$ cat src/rtl/csa_ft_pkg.sv
// Shared constants, types and helper functions for the fault-tolerant carry-select
// adder BIST and reconfiguration slice.
package csa_ft_pkg;

    localparam int NUM_UNITS = 6;
    localparam int NUM_OBS   = 5;
    localparam int NUM_SLOTS = 4;
    localparam int NUM_VEC   = 16;
    localparam int CSC_W     = 6;

    typedef enum logic [2:0] {
        ST_IDLE,
        ST_DRIVE,
        ST_CHECK,
        ST_MAP,
        ST_DONE
    } state_t;

    typedef struct packed {
        logic [2:0] is0;
        logic [2:0] is1;
        logic [3:0] ss0;
        logic [3:0] ss1;
    } cfg_t;

    // u[j] is the physical unit serving logical slot j.
    typedef logic [NUM_SLOTS-1:0][2:0] slot_map_t;

    // Test-mode response of one 2-bit carry-select unit for vector {x1,y1,x0,y0}.
    function automatic logic [CSC_W-1:0] csc_golden(input logic [3:0] vec);
        logic [1:0] x;
        logic [1:0] y;
        logic [1:0] c1;
        logic [1:0] c0;
        logic [1:0] s1;
        logic [1:0] s0;
        logic       k0;
        logic       k1;
        x = {vec[3], vec[1]};
        y = {vec[2], vec[0]};
        for (int i = 0; i < 2; i++) begin
            c1[i] = x[i] ^ y[i];
            c0[i] = (x[i] & y[i]) ^ ~(x[i] ^ y[i]);
            s1[i] = ~(x[i] ^ y[i]);
            s0[i] = x[i] ^ y[i];
        end
        k0 = c0[0];
        k1 = c1[0];
        return {k1 ? c1[1] : c0[1],
                k0 ? c1[1] : c0[1],
                k1 ? s1[1] : s0[1],
                s1[0],
                k0 ? s1[1] : s0[1],
                s0[0]};
    endfunction

    // Offsets never decrease from slot to slot, so counting the slots shifted by at
    // least one (is0) and by two (is1) fully describes the input steering.
    function automatic logic [5:0] in_sel(input slot_map_t u);
        logic [2:0] n1;
        logic [2:0] n2;
        logic [2:0] d;
        n1 = '0;
        n2 = '0;
        for (int j = 0; j < NUM_SLOTS; j++) begin
            d  = u[j] - 3'(j);
            n1 = n1 + {2'b00, (d != 3'd0)};
            n2 = n2 + {2'b00, (d == 3'd2)};
        end
        return {n2, n1};
    endfunction

endpackage

$ cat src/rtl/csa_bist_reconfig_ctrl_if.sv
// Handshake and datapath-facing signals of the BIST/reconfiguration controller.
interface csa_bist_reconfig_ctrl_if;
    import csa_ft_pkg::*;

    logic                     start;
    logic [NUM_OBS*CSC_W-1:0] actual_output;
    logic                     test;
    logic [3:0]               test_data;
    logic [2:0]               is0;
    logic [2:0]               is1;
    logic [3:0]               ss0;
    logic [3:0]               ss1;
    logic                     busy;
    logic                     done;
    logic                     cfg_valid;
    logic                     fatal;
    logic [NUM_OBS-1:0]       fault_mask;

    modport master (
        input  start, actual_output,
        output test, test_data, is0, is1, ss0, ss1,
               busy, done, cfg_valid, fatal, fault_mask
    );

    modport slave (
        output start, actual_output,
        input  test, test_data, is0, is1, ss0, ss1,
               busy, done, cfg_valid, fatal, fault_mask
    );

endinterface

$ cat src/rtl/csa_cfg_map.sv
// Combinational map from the sticky fault mask to the slot steering configuration;
// unit 5 is the untested spare and always counts as healthy.
module csa_cfg_map
    import csa_ft_pkg::*;
(
    input  logic [NUM_OBS-1:0] fault_mask,
    output cfg_t               cfg,
    output logic               too_many
);

    logic [NUM_UNITS-1:0]      healthy;
    slot_map_t                 u;
    logic [NUM_SLOTS-1:0][2:0] d;

    assign healthy  = {1'b1, ~fault_mask};
    assign too_many = ($countones(fault_mask) > 2);

    // Each slot takes the lowest healthy unit above the one chosen for the previous slot.
    always_comb begin
        int   nxt;
        logic found;
        // NOTE: every always_comb output gets a default first so no latch is inferred.
        u     = '0;
        nxt   = 0;
        found = 1'b0;
        for (int j = 0; j < NUM_SLOTS; j++) begin
            found = 1'b0;
            for (int k = 0; k < NUM_UNITS; k++) begin
                if (!found && k >= nxt && healthy[k]) begin
                    u[j]  = 3'(k);
                    nxt   = k + 1;
                    found = 1'b1;
                end
            end
        end
    end

    always_comb begin
        for (int j = 0; j < NUM_SLOTS; j++) begin
            d[j] = u[j] - 3'(j);
        end
    end

    always_comb begin
        cfg              = '0;
        {cfg.is1, cfg.is0} = in_sel(u);
        cfg.ss0[0]       = (d[0] == 3'd1);
        for (int k = 1; k < NUM_SLOTS; k++) begin
            cfg.ss0[k] = (d[k] == 3'd1) || (d[k-1] == 3'd2);
        end
        for (int k = 0; k < NUM_SLOTS; k++) begin
            cfg.ss1[k] = (d[k] == 3'd2);
        end
    end

endmodule

$ cat src/rtl/csa_bist_reconfig_ctrl.sv
// Sweeps all test vectors through the adder in test mode, accumulates a sticky fault
// mask and commits a steering configuration that routes around up to two bad units.
module csa_bist_reconfig_ctrl
    import csa_ft_pkg::*;
#(
    parameter int SETTLE_CYC = 1
) (
    input logic                      clk,
    input logic                      rst,
    csa_bist_reconfig_ctrl_if.master bus
);

    state_t             state;
    logic [2:0]         wait_cnt;
    logic [3:0]         vec;
    logic               test_q;
    cfg_t               cfg_q;
    logic               busy_q;
    logic               done_q;
    logic               cfg_valid_q;
    logic               fatal_q;
    logic [NUM_OBS-1:0] fault_mask_q;

    cfg_t               cfg_next;
    logic               too_many;
    logic [CSC_W-1:0]   golden;
    logic [NUM_OBS-1:0] miscompare;

    csa_cfg_map u_cfg_map (
        .fault_mask (fault_mask_q),
        .cfg        (cfg_next),
        .too_many   (too_many)
    );

    assign golden = csc_golden(vec);

    always_comb begin
        for (int k = 0; k < NUM_OBS; k++) begin
            miscompare[k] = (bus.actual_output[CSC_W*k +: CSC_W] != golden);
        end
    end

    // NOTE: sequential state uses non-blocking assignments so every register sees pre-edge values.
    always_ff @(posedge clk) begin
        if (rst) begin
            state        <= ST_IDLE;
            wait_cnt     <= '0;
            vec          <= '0;
            test_q       <= 1'b0;
            cfg_q        <= '0;
            busy_q       <= 1'b0;
            done_q       <= 1'b0;
            cfg_valid_q  <= 1'b1;
            fatal_q      <= 1'b0;
            fault_mask_q <= '0;
        end else begin
            done_q <= 1'b0;
            unique case (state)
                ST_IDLE: begin
                    if (bus.start) begin
                        state        <= ST_DRIVE;
                        vec          <= '0;
                        wait_cnt     <= '0;
                        test_q       <= 1'b1;
                        busy_q       <= 1'b1;
                        fault_mask_q <= '0;
                        fatal_q      <= 1'b0;
                        cfg_valid_q  <= 1'b0;
                    end
                end
                ST_DRIVE: begin
                    if (wait_cnt == 3'(SETTLE_CYC - 1)) begin
                        state <= ST_CHECK;
                    end else begin
                        wait_cnt <= wait_cnt + 3'd1;
                    end
                end
                ST_CHECK: begin
                    fault_mask_q <= fault_mask_q | miscompare;
                    if (vec == 4'(NUM_VEC - 1)) begin
                        state  <= ST_MAP;
                        test_q <= 1'b0;
                    end else begin
                        state    <= ST_DRIVE;
                        vec      <= vec + 4'd1;
                        wait_cnt <= '0;
                    end
                end
                ST_MAP: begin
                    // A failed map leaves the previously committed selects in place.
                    if (too_many) begin
                        fatal_q <= 1'b1;
                    end else begin
                        cfg_q       <= cfg_next;
                        cfg_valid_q <= 1'b1;
                    end
                    done_q <= 1'b1;
                    state  <= ST_DONE;
                end
                ST_DONE: begin
                    busy_q <= 1'b0;
                    state  <= ST_IDLE;
                end
                default: state <= ST_IDLE;
            endcase
        end
    end

    assign bus.test       = test_q;
    assign bus.test_data  = vec;
    assign bus.is0        = cfg_q.is0;
    assign bus.is1        = cfg_q.is1;
    assign bus.ss0        = cfg_q.ss0;
    assign bus.ss1        = cfg_q.ss1;
    assign bus.busy       = busy_q;
    assign bus.done       = done_q;
    assign bus.cfg_valid  = cfg_valid_q;
    assign bus.fatal      = fatal_q;
    assign bus.fault_mask = fault_mask_q;

endmodule
$ cat src/flat_wrapper.sv
// flat-port wrapper written by rule: the top's interface ports become plain ports
module csa_bist_reconfig_ctrl_flat import csa_ft_pkg::*;
#(
    parameter int SETTLE_CYC = 1
)
  (clk, rst, bus_start, bus_actual_output, bus_test, bus_test_data, bus_is0, bus_is1, bus_ss0, bus_ss1, bus_busy, bus_done, bus_cfg_valid, bus_fatal, bus_fault_mask);
  csa_bist_reconfig_ctrl_if bus_i ();
  input logic clk;
  input logic rst;
  input wire logic [$bits(bus_i.start)-1:0] bus_start;
  input wire logic [$bits(bus_i.actual_output)-1:0] bus_actual_output;
  output wire logic [$bits(bus_i.test)-1:0] bus_test;
  output wire logic [$bits(bus_i.test_data)-1:0] bus_test_data;
  output wire logic [$bits(bus_i.is0)-1:0] bus_is0;
  output wire logic [$bits(bus_i.is1)-1:0] bus_is1;
  output wire logic [$bits(bus_i.ss0)-1:0] bus_ss0;
  output wire logic [$bits(bus_i.ss1)-1:0] bus_ss1;
  output wire logic [$bits(bus_i.busy)-1:0] bus_busy;
  output wire logic [$bits(bus_i.done)-1:0] bus_done;
  output wire logic [$bits(bus_i.cfg_valid)-1:0] bus_cfg_valid;
  output wire logic [$bits(bus_i.fatal)-1:0] bus_fatal;
  output wire logic [$bits(bus_i.fault_mask)-1:0] bus_fault_mask;
  assign bus_i.start = bus_start;
  assign bus_i.actual_output = bus_actual_output;
  assign bus_test = bus_i.test;
  assign bus_test_data = bus_i.test_data;
  assign bus_is0 = bus_i.is0;
  assign bus_is1 = bus_i.is1;
  assign bus_ss0 = bus_i.ss0;
  assign bus_ss1 = bus_i.ss1;
  assign bus_busy = bus_i.busy;
  assign bus_done = bus_i.done;
  assign bus_cfg_valid = bus_i.cfg_valid;
  assign bus_fatal = bus_i.fatal;
  assign bus_fault_mask = bus_i.fault_mask;
  csa_bist_reconfig_ctrl #(.SETTLE_CYC(SETTLE_CYC)) u_core (.clk(clk), .rst(rst), .bus(bus_i));
endmodule
$ cat config.mk
export PLATFORM = asap7
export DESIGN_NAME = csa_bist_reconfig_ctrl_flat
export DESIGN_NICKNAME = d
export VERILOG_FILES = /design/src/rtl/csa_ft_pkg.sv /design/src/rtl/csa_bist_reconfig_ctrl_if.sv /design/src/rtl/csa_cfg_map.sv /design/src/rtl/csa_bist_reconfig_ctrl.sv /design/src/flat_wrapper.sv
export SDC_FILE = /design/constraint.sdc
export NUM_CORES = 1
export LEC_CHECK = 0
export BUFFER_PORTS_ARGS = -buffer_cell BUFx2_ASAP7_75t_R
export CAP_MARGIN = 25
export CORE_MARGIN = 2
export CORE_UTILIZATION = 30
export CORNER = TC
export DETAILED_ROUTE_END_ITERATION = 12
export SYNTH_ARGS = -nofsm -noshare
export SYNTH_HDL_FRONTEND = slang
export SYNTH_HIERARCHICAL = 1
export SYNTH_MINIMUM_KEEP_SIZE = 0
export SYNTH_SLANG_ARGS = --single-unit
export TNS_END_PERCENT = 20
$ cat constraint.sdc
# times in ps, capacitances in fF
create_clock -name clk -period 470 [get_ports clk]
set_input_delay 70.5 -clock clk [delete_from_list [all_inputs] [get_ports clk]]
set_output_delay 70.5 -clock clk [all_outputs]
set_load 10 [all_outputs]
==> metrics.txt, run 1 <==
clk sinks=34; CTS Buf Count=5; cell row count=41; Crit Path Max Fanout=8; H-tree Lvls=2; port bufs=60; Power Density=~5100 nW/um^2; flop2flop setup slack=around 36 ps; yosys warns=34; post-DR wirelength/cell=about 1.8 um; clock period minus worst slack=around 430 ps; CTS tree=done; FF-to-FF Start=u_core/bus.fault_mask[3]; placed cells=461; Leak=between 30 and 40 nW; worst hold path type=primary input to flip-flop; antenna cells=0; first-pass GRT wire length=around 1.4 mm; Critical Path Max Stage Delay=between 60 and 70 ps; Via density=between 6 and 7; Slew Limit Fails=0; WP data arrival=roughly 480 ps; outcome=finished, final reports clean; Post-synth top flop=DFFHQNx1; nets@finish=between 400 and 500; Initial Utilization=a little under a third; final setup TNS=0 ps; count leader, synth=INVx1; FFs w/ async S/R, synth=0%; worst vdd ir=between 2 and 2.5 mV; Worst Clk Skew=3.18 ps; RSZ-0062 raised after global routing=no; fin cells=~470; Cell Chain, Critical Path=INVx1 -> INVx3 -> FAx1 -> AO21x1 -> AOI21x1 -> AND3x2 -> FAx1 -> OR2x2 -> AO31x2 -> AND3x2 -> OA211x2; Avg Inst Size Synth=around 0.12 sq um; Post-Syn Nets=roughly 370; top post-synthesis cells by count=INVx1 (54), DFFHQNx1 (34), AO21x1 (25), OA211x2 (23), NAND2x1 (22); Bufs on Longest Clock Path=2; crit path max-delay cell type=DFFHQNx1; synthesized flop and latch total=34; clock transition at the registers of the reported paths=between 20 and 25 ps; Critical Path RT=a little over 500 ps; vias in the first global route=between 2,000 and 3,000; First DRT Iteration DRCs=89; DIE WIDTH=approximately 15 um; largest net degree at the start of global routing=30; share of the synthesized area in the top cell type=approximately a quarter; dpl hpwl=between 700 and 800 um; post-synthesis cell type count=37; total chip power=~0.23 mW; setup bufs post-CTS=0; Worst Path Buf+Inv=2; crit share post-route=approximately 92%; final instance area=approximately 45 sq um; Routed Antenna Nets=0; Setup crit start=u_core/bus.fault_mask[3]; slew at the pin closest to its max-slew limit=roughly 120 ps; GRT Overall Usage=between 4 and 5%; fin util=between 30% and 40%; global route total overflow=0; HP Start=rst; Startpoint Class=flip-flop; uppermost layer routed=M5; CP Capture Type=flip-flop; clock root cell=BUFx4; area leader, netlist=DFFHQNx1; Routed M3 length=roughly 350 um; DRT M2 WL=approximately 370 um; Worst-Skew Late Latency=~55 ps; Fillers=between 600 and 700; worst slack, placed=35.0 ps; routability cong.=~0.53; sequential-to-total area share from yosys stat=between 20% and 30%; Routed Wire Length=~860 um; Synth Instances=approximately 340; drt drc=0; Hold Fails Final Rpt=0; via count of the routed design=about 3,000; Fin Hold WS=between 30 and 40 ps; type of the worst setup path=flip-flop to flip-flop; Post-CTS Hold Fix Bufs=0; io pins=61; Slew HR=approximately 63%; setup ws final=around 36 ps; Max Clk Rate=around 2300 MHz; Chip Height=15.4 um; Post-CTS Resized=0; Die ar.=236 sq um; Area growth syn-to-layout=15.1%; CORE AREA=between 100 and 150 sq um; Setup-failing EPs final=0; top cells by area, synth=DFFHQNx1 (26%), OA211x2 (6.9%), INVx1 (6.1%); delay-heaviest family, CP=adder cells; Mapped Area=38.8 sq um; DR WL M4=roughly 100 um; Placed Area=roughly 44 sq um; max-cap violation count=0; fraction of layout cells with a size suffix above 1=about 40%; First-pass DRT Iterations=3
==> report_power, final <==
group	internal (mW)	total (mW)	switching, mW
registers	0.0901	0.0934	0.00321
logic	0.0356	0.0799	0.0443
clock network	0.0248	0.0554	0.0306
total	0.151	0.229	0.0781
==> cell type report <==
cell class	count	area [sq um]	share of cell area [%]
Timing Repair Buffer	64	4.72	10.6
Tap cell	82	2.39	5.36
Sequential cell	34	9.91	22.2
Inverter	58	2.64	5.91
Clock buffer	6	0.627	1.40
Clock inverter	2	0.146	0.327
Multi-Input combinational cell	223	24.2	54.2
==> sequential cells by signal, indices dropped and copies added, names as in the netlist, 3 cells and up <==
register / cells
u_core/state: 3
u_core/bus.is0: 3
u_core/bus.ss0: 4
u_core/bus.test_data: 4
u_core/wait_cnt: 3
u_core/bus.is1: 3
u_core/bus.ss1: 4
u_core/bus.fault_mask: 5
==> worst paths after layout <==
path                                            endpoint  cells after the start
worst max-delay path                   u_core/bus.is1[0]                     11
worst min-delay path                  u_core/wait_cnt[1]                      2
worst max register to register         u_core/bus.is1[0]                     11
worst min register to register  u_core/bus.fault_mask[4]                      1
==> cell families after synthesis <==
kind of cell | Yosys count | share of synthesized area, %
buf+inv | 79 | 12.1
fa+ha+maj | 2 | 1.05
flops | 34 | 25.6
xor+xnor | 18 | 7.52
simple gates | 107 | 25.3
compound gates | 96 | 28.6
==> cell usage in the layout (no fill, tap or decap), types with 2 or more instances in the layout <==
cell type  count
AND2x2        12
AND3x1        18
AND3x2         2
AND4x1         6
AO21x1        25
AO221x1        4
AO22x1         3
AO31x2         3
AOI211x1       2
AOI21x1        6
AOI221x1       2
BUFx2         60
BUFx3          4
BUFx4          5
DFFHQNx1      34
FAx1           2
INVx1         54
INVx2          2
INVx3          3
NAND2x1       22
NOR2x1        13
OA211x2       23
OA21x2        17
OAI21x1        8
OR2x2          6
OR3x1         17
OR4x1          7
XNOR2x2        6
XOR2x1         2
XOR2x2        10
==> per-layer routing <==
layer | up-vias | GRT usage, %
M5 | 0 | 1.35
M2 | 1555 | 10.3
M3 | 154 | 7.51
M6 | 0 | 0
M4 | 23 | 2.73
M7 | - | 0
M1 | 1231 | -
No activity file was read; power rests on OpenSTA's default activity.
==> run 2, diff against run 1 <==
Settings changed: BUFFER_PORTS_ARGS -buffer_cell BUFx2_ASAP7_75t_R to default, CORE_MARGIN 2 to 1, DONT_BUFFER_PORTS from default to 1.
==> metrics.txt, run 2 (synthesized netlist as in run 1, its figures left out) <==
setup bufs post-CTS=0 (unchanged); flop2flop setup slack=49 ps (+13 ps); Die ar.=179 sq um (-24%); number of flip-flops in the largest register=5 (unchanged); CTS Buf Count=5 (unchanged); fin cells=411 (-12%); Leak=34.7 nW (-13%); Power Density=5440 nW/um^2 (+6.2%); nets@finish=363 (-14%); commonest cells after routing, fill and taps aside=INVx1 (54), DFFHQNx1 (34), AO21x1 (25); Fin Hold WS=6.44 ps (-32.1 ps); dpl hpwl=640 um (-9.6%); GRT Overall Usage=5.49% (+1.0 points); Fillers=608 (-4.1%); total chip power=0.220 mW (-3.8%); drt drc=0 (unchanged); Bufs on Longest Clock Path=2 (unchanged); clock root cell=BUFx4; Critical Path RT=515 ps (about the same); cell row count=41 (unchanged); NetSw=0.0746 mW (-4.5%); clock period minus worst slack=421 ps (-13.2 ps); worst hold path type=primary input to flip-flop; Sequential Power Share=42.5% (+1.7 points); DIE WIDTH=13.4 um (-13%); Worst Clk Skew=3.92 ps (+0.739 ps); Max Clk Rate=2380 MHz (+3.1%); Via density=6.78 (+7.3%); slew at the pin closest to its max-slew limit=136 ps (+19.3 ps); H-tree Lvls=2 (unchanged); worst slack, placed=47.4 ps (+12.4 ps); fin util=32.2% (-3.5 points); clk sinks=34 (unchanged); CORE AREA=126 sq um (+0.48%); Post-CTS Hold Fix Bufs=0 (unchanged); Hold Fails Final Rpt=0 (unchanged); clock transition at the registers of the reported paths=23 ps (about the same); hold path cells=1 (-1); Crit Path Max Fanout=7 (-1); post-DR wirelength/cell=1.95 um (+6.8%); type of the worst setup path=flip-flop to flip-flop; global route total overflow=0 (unchanged); Slew HR=57.4% (-6.0 points); vias in the first global route=2,497 (-9.1%); max-cap violation count=0 (unchanged); placed cells=403 (-13%); Pint=0.145 mW (-3.5%); Slew Limit Fails=0 (unchanged); fraction of layout cells with a size suffix above 1=30.1% (-10 points); Area growth syn-to-layout=4.25%; final instance area=40.4 sq um (-9.4%); CP Capture Type=flip-flop; Worst-Skew Late Latency=56 ps (about the same); Register-to-Register Path Depth=11 (unchanged); Initial Utilization=30.9% (-0.15 points); setup ws final=49.3 ps (+13.2 ps); first-pass GRT wire length=1.26 mm (-7.6%); CTS tree=done; Chip Height=13.4 um (-13%); WP data arrival=465 ps (-13 ps); Placed Area=39.7 sq um (-9.6%); worst vdd ir=1.44 mV (-40%); antenna cells=0 (unchanged); Startpoint Class=flip-flop; Setup-failing EPs final=0 (unchanged); Switching Share=33.9% (-0.24 points); leading cell type in the layout, fill and taps excluded=INVx1; First DRT Iteration DRCs=68 (-24%); Clock Power Share=25.4% (+1.2 points); Routed Wire Length=802 um (-6.4%); largest net degree at the start of global routing=30 (unchanged); io pins=61 (unchanged); RSZ-0062 raised after global routing=no; First-pass DRT Iterations=3 (unchanged); crit share post-route=89.5% (-2.8 points); final setup TNS=0 ps (unchanged); Comb power frac=32.1% (-2.9 points); port bufs=0 (-100%); Post-CTS Resized=0 (unchanged); Routed Antenna Nets=0 (unchanged); outcome=finished, final reports clean; routability cong.=0.551 (+3.8%); via count of the routed design=2,787 (-5.9%)
-- run 2: worst paths after layout --
kind                            start                       end
max          u_core/bus.fault_mask[3]         u_core/bus.is1[0]
min                               rst        u_core/wait_cnt[1]
max reg2reg  u_core/bus.fault_mask[3]         u_core/bus.is1[0]
min reg2reg  u_core/bus.fault_mask[4]  u_core/bus.fault_mask[4]
-- run 2: final cells by class --
class	count	area [sq um]	area share [%]
clock buffers	6	0.627	1.55
clock inverters	2	0.146	0.360
inverters	58	2.64	6.52
multi-input cells	223	24.2	59.8
flip-flops and latches	34	9.91	24.5
well taps	82	2.39	5.91
repair buffers	6	0.525	1.30
-- run 2: layer usage --
| metal | track usage (%) | vias to the layer above | wire length (um) |
|---|---|---|---|
| M1 | - | 1116 | - |
| M2 | 12.5 | 1489 | 329 |
| M3 | 9.69 | 157 | 343 |
| M4 | 3.37 | 25 | 100 |
| M5 | 1.63 | 0 | 27 |
| M6 | 0 | 0 | 0 |
| M7 | 0 | - | 0 |
-- run 2: power by group through the flow --
stage                     Sequential, mW  Combinational [mW]  Clock [mW]
after floorplan                   0.0960              0.0684           0
after global placement            0.0970              0.0705           0
after detailed placement          0.0971              0.0709           0
after CTS                         0.0935              0.0710      0.0570
after global routing              0.0937              0.0738      0.0597
final                             0.0934              0.0706      0.0559
-- run 2: critical path: stages, from the launching register on --
cell	delay (ps)
DFFHQNx1	63
INVx1	24
BUFx3	40
XOR2x2	38
NAND3x1	21
AO31x2	27
AND3x2	33
FAx1	51
OR2x2	26
AO31x2	30
AND3x2	29
OA211x2	25
==> run 3, diff against run 2 <==
Settings changed: CORE_UTILIZATION 30 to 40.
==> metrics.txt, run 3 (synthesized netlist as in run 1, its figures left out) <==
Startpoint Class=flip-flop; Setup-failing EPs final=0 (unchanged); uppermost layer routed=M5; CORE AREA=95.0 sq um (-24%); leading cell type in the layout, fill and taps excluded=INVx1; Post-CTS Resized=0 (unchanged); clock period minus worst slack=424 ps (+2.91 ps); nets@finish=364 (+0.28%); crit path max-delay cell type=DFFHQNx1; Via density=6.77 (-0.15%); Fillers=510 (-16%); Routed M3 length=326 um (-5.0%); Die ar.=140 sq um (-21%); DRT M2 WL=314 um (-4.6%); Slew HR=58.0% (+0.54 points); drt drc=0 (unchanged); worst hold path type=primary input to flip-flop; vias in the first global route=2,545 (+1.9%); routability cong.=0.542 (-1.6%); Fin Hold WS=3.58 ps (-2.86 ps); Routed Antenna Nets=0 (unchanged); global route total overflow=0 (unchanged); setup bufs post-CTS=0 (unchanged); H-tree Lvls=2 (unchanged); fraction of layout cells with a size suffix above 1=30.3% (+0.21 points); Comb power frac=28.2% (-3.9 points); first-pass GRT wire length=1.19 mm (-5.7%); clock root cell=BUFx2; clk sinks=34 (unchanged); CTS tree=done; First-pass DRT Iterations=3 (unchanged); Crit Path Max Fanout=11 (+4); placed cells=393 (-2.5%); First DRT Iteration DRCs=47 (-31%); post-DR wirelength/cell=1.88 um (-3.8%); outcome=finished, final reports clean; CP Capture Type=flip-flop; GRT Overall Usage=6.57% (+1.1 points); Area growth syn-to-layout=5.07%; clock transition at the registers of the reported paths=38 ps (+14 ps); io pins=61 (unchanged); Pint=0.174 mW (+20%); Switching Share=30.7% (-3.3 points); final setup TNS=0 ps (unchanged); cell row count=36 (-12%); Worst-Skew Late Latency=54 ps (-2 ps); register area=9.91 sq um (unchanged); Sequential Power Share=37.1% (-5.4 points); fin cells=402 (-2.2%); DR WL M4=74 um (-26%); max-cap violation count=0 (unchanged); Worst Clk Skew=5.07 ps (+1.15 ps); Bufs on Longest Clock Path=2 (unchanged); Cell Chain, Critical Path=INVx1 -> BUFx3 -> XOR2x2 -> NAND3x1 -> AO31x2 -> AND3x2 -> FAx1 -> OR2x2 -> AO31x2 -> AND3x2 -> OA211x2; type of the worst setup path=flip-flop to flip-flop; Critical Path Max Stage Delay=65 ps (+3 ps); RSZ-0062 raised after global routing=no; number of flip-flops in the largest register=5 (unchanged); slew at the pin closest to its max-slew limit=134 ps (-1.72 ps); Routed Wire Length=755 um (-5.9%); Hold Fails Final Rpt=0 (unchanged); via count of the routed design=2,722 (-2.3%); largest net degree at the start of global routing=30 (unchanged); Power Density=6160 nW/um^2 (+13%); dpl hpwl=597 um (-6.6%); Multi-input gate area=24.2 sq um (unchanged); delay-heaviest family, CP=simple AND/OR/NAND/NOR gates; crit share post-route=90.1% (+0.62 points); NetSw=0.0770 mW (+3.2%); commonest cells after routing, fill and taps aside=INVx1 (54), DFFHQNx1 (34), AO21x1 (25); Chip Height=11.8 um (-11%); Clock Power Share=34.8% (+9.4 points); Leak=35.7 nW (+3.0%); CTS Buf Count=5 (unchanged); Slew Limit Fails=0 (unchanged); Initial Utilization=40.8% (+9.9 points); Max Clk Rate=2360 MHz (-0.69%); WP data arrival=467 ps (about the same); Worst Path Buf+Inv=2 (unchanged); antenna cells=0 (unchanged); Critical Path RT=513 ps (-2 ps); port bufs=0 (unchanged); DIE WIDTH=11.8 um (-11%); worst vdd ir=2.59 mV (+80%)
==> run 3: cell count changes in the layout (fill, tap and decap cells not counted) <==
cell / before / now
BUFx4f: 1 / 0
BUFx2: 0 / 6
BUFx4: 5 / 0
INVx3: 3 / 2
BUFx24: 0 / 2
==> run 3: layout make-up <==
type,count,share of cell area [%]
Multi-Input combinational cell,223,59.4
Sequential cell,34,24.3
Inverter,58,6.47
Tap cell,72,5.15
Clock buffer,7,3.04
Timing Repair Buffer,7,1.47
Clock inverter,1,0.179
==> run 3: final timing paths <==
kind,from,to,slack [ps],cells past startpoint
worst min-delay path,rst,u_core/bus.test_data[0],4,1
worst max register to register,u_core/bus.fault_mask[1],u_core/bus.is1[0],46,11
worst min register to register,u_core/bus.fault_mask[4],u_core/bus.fault_mask[4],61,1
worst max-delay path,u_core/bus.fault_mask[1],u_core/bus.is1[0],46,11
==> run 3: stage by stage <==
| step | power (mW) | util (%) | setup slack [ps] | area (sq um) |
|---|---|---|---|---|
| after floorplan | 0.164 | - | 2.95 | 38.8 |
| after global placement | 0.167 | 41.5 | 54.3 | 39.4 |
| after detailed placement | 0.168 | 41.5 | 48.0 | 39.4 |
| after CTS | 0.252 | 42.8 | 46.8 | 40.7 |
| after global routing | 0.258 | 42.9 | 29.9 | 40.8 |
| final | 0.251 | 42.9 | 46.4 | 40.8 |
==> run 3: power groups by stage <==
stage	sequential (mW)	combinational (mW)	clock, mW
global placement	0.0969	0.0704	0
floorplan	0.0960	0.0684	0
global route	0.0933	0.0741	0.0907
CTS	0.0931	0.0709	0.0876
detailed placement	0.0970	0.0708	0
finish	0.0930	0.0707	0.0873
==> run 3: what timing repair did <==
action / CTS / global route
hold endpoints to repair: 0 / 3
endpoints found under the setup margin: 0 / 0
hold buffers: 0 / 1
==> run 3: layer usage <==
metal / GRT usage (%) / vias up
M1: - / 1118
M2: 14.5 / 1445
M3: 11.9 / 133
M4: 3.26 / 26
M5: 2.74 / 0
M6: 0 / 0
M7: 0 / -
